**src/rtl/jclock_stepper_if.sv**
```systemverilog
// Control and status bundle for the CPU clock/stepper front end.
// Ports: whalt/wsingle/wstep_rst (controls into the stepper),
//        wclk_e/wclk_s/wstep/wphase/wtick/whalted (decoded state out).
interface jclock_stepper_if #(
  parameter int NSTEPS = 6
);
  logic              whalt;
  logic              wsingle;
  logic              wstep_rst;
  logic              wclk_e;
  logic              wclk_s;
  logic [NSTEPS-1:0] wstep;
  logic [1:0]        wphase;
  logic              wtick;
  logic              whalted;

  // Controller side: drives halt/single/step-restart, observes clocks and step.
  modport master (
    output whalt, wsingle, wstep_rst,
    input  wclk_e, wclk_s, wstep, wphase, wtick, whalted
  );

  // Stepper side.
  modport slave (
    input  whalt, wsingle, wstep_rst,
    output wclk_e, wclk_s, wstep, wphase, wtick, whalted
  );
endinterface

```
**src/rtl/jclock_stepper.sv**
```systemverilog
// Four-phase CPU clock generator and one-hot instruction stepper with halt/single-tick control.
// Ports: wclk (system clock), wreset (sync active-low reset), bus (jclock_stepper_if.slave).
// Outputs decode registers only; one tick = four wclk cycles, halt/single act at tick boundaries.
module jclock_stepper #(
  parameter int NSTEPS = 6
) (
  input  logic               wclk,
  input  logic               wreset,
  jclock_stepper_if.slave    bus
);

  typedef enum logic [1:0] {
    RUN    = 2'd0,
    HALTED = 2'd1,
    SINGLE = 2'd2
  } mode_t;

  localparam logic [NSTEPS-1:0] STEP0 = {{(NSTEPS-1){1'b0}}, 1'b1};

  mode_t             mode;
  logic [1:0]        phase;
  logic [NSTEPS-1:0] step;
  logic              wsingle_q;
  // Set by reset: the first phase-3 cycle after reset is not a real tick,
  // so it neither pulses wtick nor advances the stepper.
  logic              first;

  logic              active;
  logic [NSTEPS-1:0] step_adv;

  assign active   = (mode != HALTED);
  assign step_adv = (bus.wstep_rst || step[NSTEPS-1]) ? STEP0
                                                      : {step[NSTEPS-2:0], 1'b0};

  always_ff @(posedge wclk) begin
    if (!wreset) begin
      mode      <= RUN;
      phase     <= 2'd3;
      step      <= STEP0;
      wsingle_q <= 1'b0;
      first     <= 1'b1;
    end else begin
      wsingle_q <= bus.wsingle;
      first     <= 1'b0;
      case (mode)
        RUN, SINGLE: begin
          if (phase != 2'd3) begin
            phase <= phase + 2'd1;
          end else if (first) begin
            phase <= 2'd0;
          end else begin
            // Tick boundary: advance the stepper, then either halt
            // (phase parked at 3) or start the next tick.
            step <= step_adv;
            if (mode == SINGLE || bus.whalt) begin
              mode <= HALTED;
            end else begin
              phase <= 2'd0;
            end
          end
        end
        HALTED: begin
          if (bus.wstep_rst) begin
            step <= STEP0;
          end
          // Dropping halt wins over a simultaneous single request.
          if (!bus.whalt) begin
            mode  <= RUN;
            phase <= 2'd0;
          end else if (bus.wsingle && !wsingle_q) begin
            mode  <= SINGLE;
            phase <= 2'd0;
          end
        end
        default: begin
          mode  <= RUN;
          phase <= 2'd3;
        end
      endcase
    end
  end

  assign bus.wclk_e  = active && (phase != 2'd3);
  assign bus.wclk_s  = active && (phase == 2'd1);
  assign bus.wtick   = active && (phase == 2'd3) && !first;
  assign bus.whalted = (mode == HALTED);
  assign bus.wphase  = phase;
  assign bus.wstep   = step;

  a_step_onehot: assert property (@(posedge wclk) disable iff (!wreset) $onehot(step));
  a_set_in_enable: assert property (@(posedge wclk) disable iff (!wreset) bus.wclk_s |-> bus.wclk_e);

endmodule

```
**src/flat_wrapper.sv**
```systemverilog
// flat-port wrapper written by rule: the top's interface ports become plain ports
module jclock_stepper_flat 
#(
  parameter int NSTEPS = 6
)
  (wclk, wreset, bus_whalt, bus_wsingle, bus_wstep_rst, bus_wclk_e, bus_wclk_s, bus_wstep, bus_wphase, bus_wtick, bus_whalted);
  jclock_stepper_if #(.NSTEPS(NSTEPS)) bus_i ();
  input  logic wclk;
  input  logic wreset;
  input wire logic [$bits(bus_i.whalt)-1:0] bus_whalt;
  input wire logic [$bits(bus_i.wsingle)-1:0] bus_wsingle;
  input wire logic [$bits(bus_i.wstep_rst)-1:0] bus_wstep_rst;
  output wire logic [$bits(bus_i.wclk_e)-1:0] bus_wclk_e;
  output wire logic [$bits(bus_i.wclk_s)-1:0] bus_wclk_s;
  output wire logic [$bits(bus_i.wstep)-1:0] bus_wstep;
  output wire logic [$bits(bus_i.wphase)-1:0] bus_wphase;
  output wire logic [$bits(bus_i.wtick)-1:0] bus_wtick;
  output wire logic [$bits(bus_i.whalted)-1:0] bus_whalted;
  assign bus_i.whalt = bus_whalt;
  assign bus_i.wsingle = bus_wsingle;
  assign bus_i.wstep_rst = bus_wstep_rst;
  assign bus_wclk_e = bus_i.wclk_e;
  assign bus_wclk_s = bus_i.wclk_s;
  assign bus_wstep = bus_i.wstep;
  assign bus_wphase = bus_i.wphase;
  assign bus_wtick = bus_i.wtick;
  assign bus_whalted = bus_i.whalted;
  jclock_stepper #(.NSTEPS(NSTEPS)) u_core (.wclk(wclk), .wreset(wreset), .bus(bus_i));
endmodule
```
**config.mk**
```make
export PLATFORM = ihp-sg13g2
export DESIGN_NAME = jclock_stepper_flat
export DESIGN_NICKNAME = d
export VERILOG_FILES = /design/src/rtl/jclock_stepper_if.sv /design/src/rtl/jclock_stepper.sv /design/src/flat_wrapper.sv
export SDC_FILE = /design/constraint.sdc
export NUM_CORES = 1
export LEC_CHECK = 0
export BUFFER_PORTS_ARGS = -buffer_cell sg13g2_buf_2
export CAP_MARGIN = 10
export CORE_AREA = 18 18 81 84
export CTS_CLUSTER_DIAMETER = 100
export DETAILED_ROUTE_END_ITERATION = 7
export DIE_AREA = 0 0 99 102
export GPL_TIMING_DRIVEN = 0
export PLACE_DENSITY = 0.51
export SETUP_SLACK_MARGIN = 0.3
export SKIP_CTS_REPAIR_TIMING = 1
export SYNTH_ARGS = -nofsm -noshare
export SYNTH_HDL_FRONTEND = slang
export SYNTH_SLANG_ARGS = --single-unit
```
**constraint.sdc**
```tcl
create_clock -name wclk -period 1.31 [get_ports wclk]
set_input_delay 0 -clock wclk [delete_from_list [all_inputs] [get_ports wclk]]
set_output_delay 0 -clock wclk [all_outputs]
set_load 0.01 [all_outputs]
```
==> impl_metrics.csv <==
group,metric,value,unit
route,wl_per_cell,20.5,µm
global_routing,busiest_layer,"Metal2",
worst_setup_path,critPathLaunchType,"flip-flop",
global_routing,use_metal2,6.35,%
clock_tree,clock_sinks,12,
synth,synth_xor_area_share,0,%
global_routing,grt_use_total,2.76,%
clock_tree,h-tree-depth,1,
synth,syn_avg_cell_area,17.7,µm²
worst_setup_path,critical_path_required,1.35,ns
place,hpwl,1540,µm
synth,synthSimpleGateAreaFrac,25.1,%
power,seq_power_share,70.1,%
timing,fin_crit_sh,70.3,%
synth,synth.cell_area,991,µm²
synth,synth_comb_area_leader,"simple AND/OR/NAND/NOR gates",
timing,final_hold_viol_count,0,
worst_setup_path,crit_type,"flip-flop to flip-flop",
timing,maxSlewViolCount,0,
layout,final_util,33.8,%
timing,rsz0062_at_grt,"false",
power,p_int,0.605,mW
global_routing,grt_pass1_vias,471,
layout,drive_gt1_share,28.1,%
layout,antennaDiodeCount,0,
timing,drv_fanout,0,
die,dieWidth,99,µm
clock_tree,cts_tree,"built",
die,die_area,10100,µm²
synth,synth_top_area_cell,"dfrbpq_1",
route,drc,0,
synth,synthCells,56,
global_routing,grt_max_degree,9,
clock_tree,cts_buffer_depth,2,
clock_tree,clk_pin_slew,0.07,ns
global_routing,antenna_found_initial,0,
layout,layout.nets,103,
timing,clock_skew,0.00573,ns
power,ir_drop,2.39,mV
worst_setup_path,crit_fanout,7,
power,switching_share,18.6,%
timing,post-route-min-period,0.921,ns
synth,ys_types,17,
synth,synth-seq-area-share,59.4,%
global_routing,grt_pass1_wl,2950,µm
synth,muxShareOfSynthArea,0,%
place,port_buffers,16,
worst_hold_path,hp-class,"input port to flip-flop",
die,taps,0,
route,num_vias,502,
layout,syn_to_final_growth,36.8,%
power,combPwrFrac,13.9,%
run_status,status,"complete, no violations",
worst_setup_path,reg2regPathDepth,5,
synth,synth-compound-area-share,12.1,%
timing,fmax,1090,MHz
timing,setup_viol_count_final,0,
timing,relSlewSlack,94.3,%
worst_setup_path,endpoint_kind,"flip-flop",
route,detail-route-antenna-nets,0,
global_routing,globalRoutemetal4Util,0,%
worst_hold_path,min_delay_path_depth,3,
route,via_per_inst,5.23,
timing,max_slew.worst_pin.slew,0.144,ns
clock_tree,cts_root_buffer,"buf_2",
clock_tree,clock_latency,0.17,ns
route,wl,1970,µm
synth,ys_warn_count,1,
power,powerDensity,548,nW/µm²
route,first_iter_violations,21,
synth,synth_top_area_share,59.4,%
die,ios,17,
power,p_leak,167,nW
die,start_util,24.7,%
power,pwr-share-clk,16.0,%
die,die_y,102,µm
timing,setup-tns-final,0,ns
die,fp-row-count,17,
synth,yosys_register_bits,12,
job,maxCapViolCount,0,
die,core,4010,µm²
clock_tree,cts_buffers,3,
synth,yosys-top-cells-area,"dfrbpq_1, nor2_1, a22oi_1",
global_routing,globalRoutemetal3Util,4.83,%
worst_setup_path,worst-endpoint-arrival,0.96,ns
global_routing,grt_remaining_overflow,0,
layout,nFillCells,283,
power,switchingPower,0.138,mW
place,finalWeightedCongestion,0.458,
route,first_pass_iters,4,
-- power groups by stage --
| stage | sequential (mW) | clock, mW | combinational [mW] |
|---|---|---|---|
| finish | 0.521 | 0.119 | 0.103 |
| global route | 0.521 | 0.146 | 0.116 |
| CTS | 0.518 | 0.124 | 0.0885 |
| detailed placement | 0.528 | 0 | 0.0881 |
| global placement | 0.527 | 0 | 0.0874 |
| floorplan | 0.527 | 0 | 0.0476 |
-- flip-flops by register name (all words and copies together) (netlist names) --
signal             cells
u_core.bus.wphase      2
u_core.bus.wstep       6
u_core.mode            2
u_core.wsingle_q       1
u_core.first           1
-- worst max-delay path, stage by stage (launching register included) --
cell and delay [ns]:
dfrbpq_2 0.23, nand3b_1 0.16, nor4_2 0.14, buf_2 0.13, a22oi_1 0.08, nor2_1 0.06
-- area by class of cell --
type	count	area [µm²]	area share (%)
Multi-Input combinational cell	38	376	27.7
Clock buffer	3	27.2	2.01
Timing Repair Buffer	26	245	18.1
Sequential cell	12	593	43.8
Inverter	5	27.2	2.01
Tie cell	12	87.1	6.43
-- cells by family after synthesis --
| family | after synthesis |
|---|---|
| other cells | 1 |
| simple gates | 26 |
| flops | 12 |
| buf+inv | 5 |
| compound gates | 12 |
-- layout by cell type, fill, tap and decap left out, drive strengths merged --
cell type,synthesis,layout
buf,0,27
tiehi,1,12
dfrbpq,12,12
nor2,10,10
a22oi,6,6
inv,5,5
o21ai,4,4
nor3,3,3
and2,2,2
nand3b,2,2
a21oi,2,2
nand3,2,2
nand4,2,2
dlygate4sd3,0,2
nor2b,2,2
nand2b,1,1
and3,1,1
nor4,1,1
-- synth_stat cells, drive strengths merged --
| master | count |
|---|---|
| a21oi | 2 |
| a22oi | 6 |
| and2 | 2 |
| and3 | 1 |
| dfrbpq | 12 |
| inv | 5 |
| nand2b | 1 |
| nand3 | 2 |
| nand3b | 2 |
| nand4 | 2 |
| nor2 | 10 |
| nor2b | 2 |
| nor3 | 3 |
| nor4 | 1 |
| o21ai | 4 |
| tiehi | 1 |
-- per-layer routing --
layer | wire length [µm] | vias to the layer above
Metal1 | - | 274
Metal2 | 1000 | 215
Metal3 | 917 | 13
Metal4 | 52 | 0
Metal5 | 0 | -
-- path summary, 6_finish.rpt --
kind                                            from             endpoint  slack (ns)
worst max-delay path            u_core.bus.wphase[1]  u_core.bus.wstep[2]        0.39
worst min-delay path                       bus_whalt       u_core.mode[1]        0.04
worst max register to register  u_core.bus.wphase[1]  u_core.bus.wstep[2]        0.39
worst min register to register   u_core.bus.wstep[1]  u_core.bus.wstep[1]        0.33
-- stage by stage --
| stage | cell area, µm² | hold slack [ns] | power, mW | setup slack [ns] | cells |
|---|---|---|---|---|---|
| floorplan | 1070 | 0.0654 | 0.575 | 0.407 | 67 |
| global placement | 1220 | 0.161 | 0.614 | 0.255 | 83 |
| detailed placement | 1220 | 0.165 | 0.616 | 0.252 | 83 |
| CTS | 1240 | -0.0191 | 0.731 | 0.226 | 86 |
| global route | 1360 | 0.0184 | 0.782 | 0.319 | 96 |
| finish | 1360 | 0.0359 | 0.743 | 0.389 | 96 |
Power figures use the tool's default switching activity.
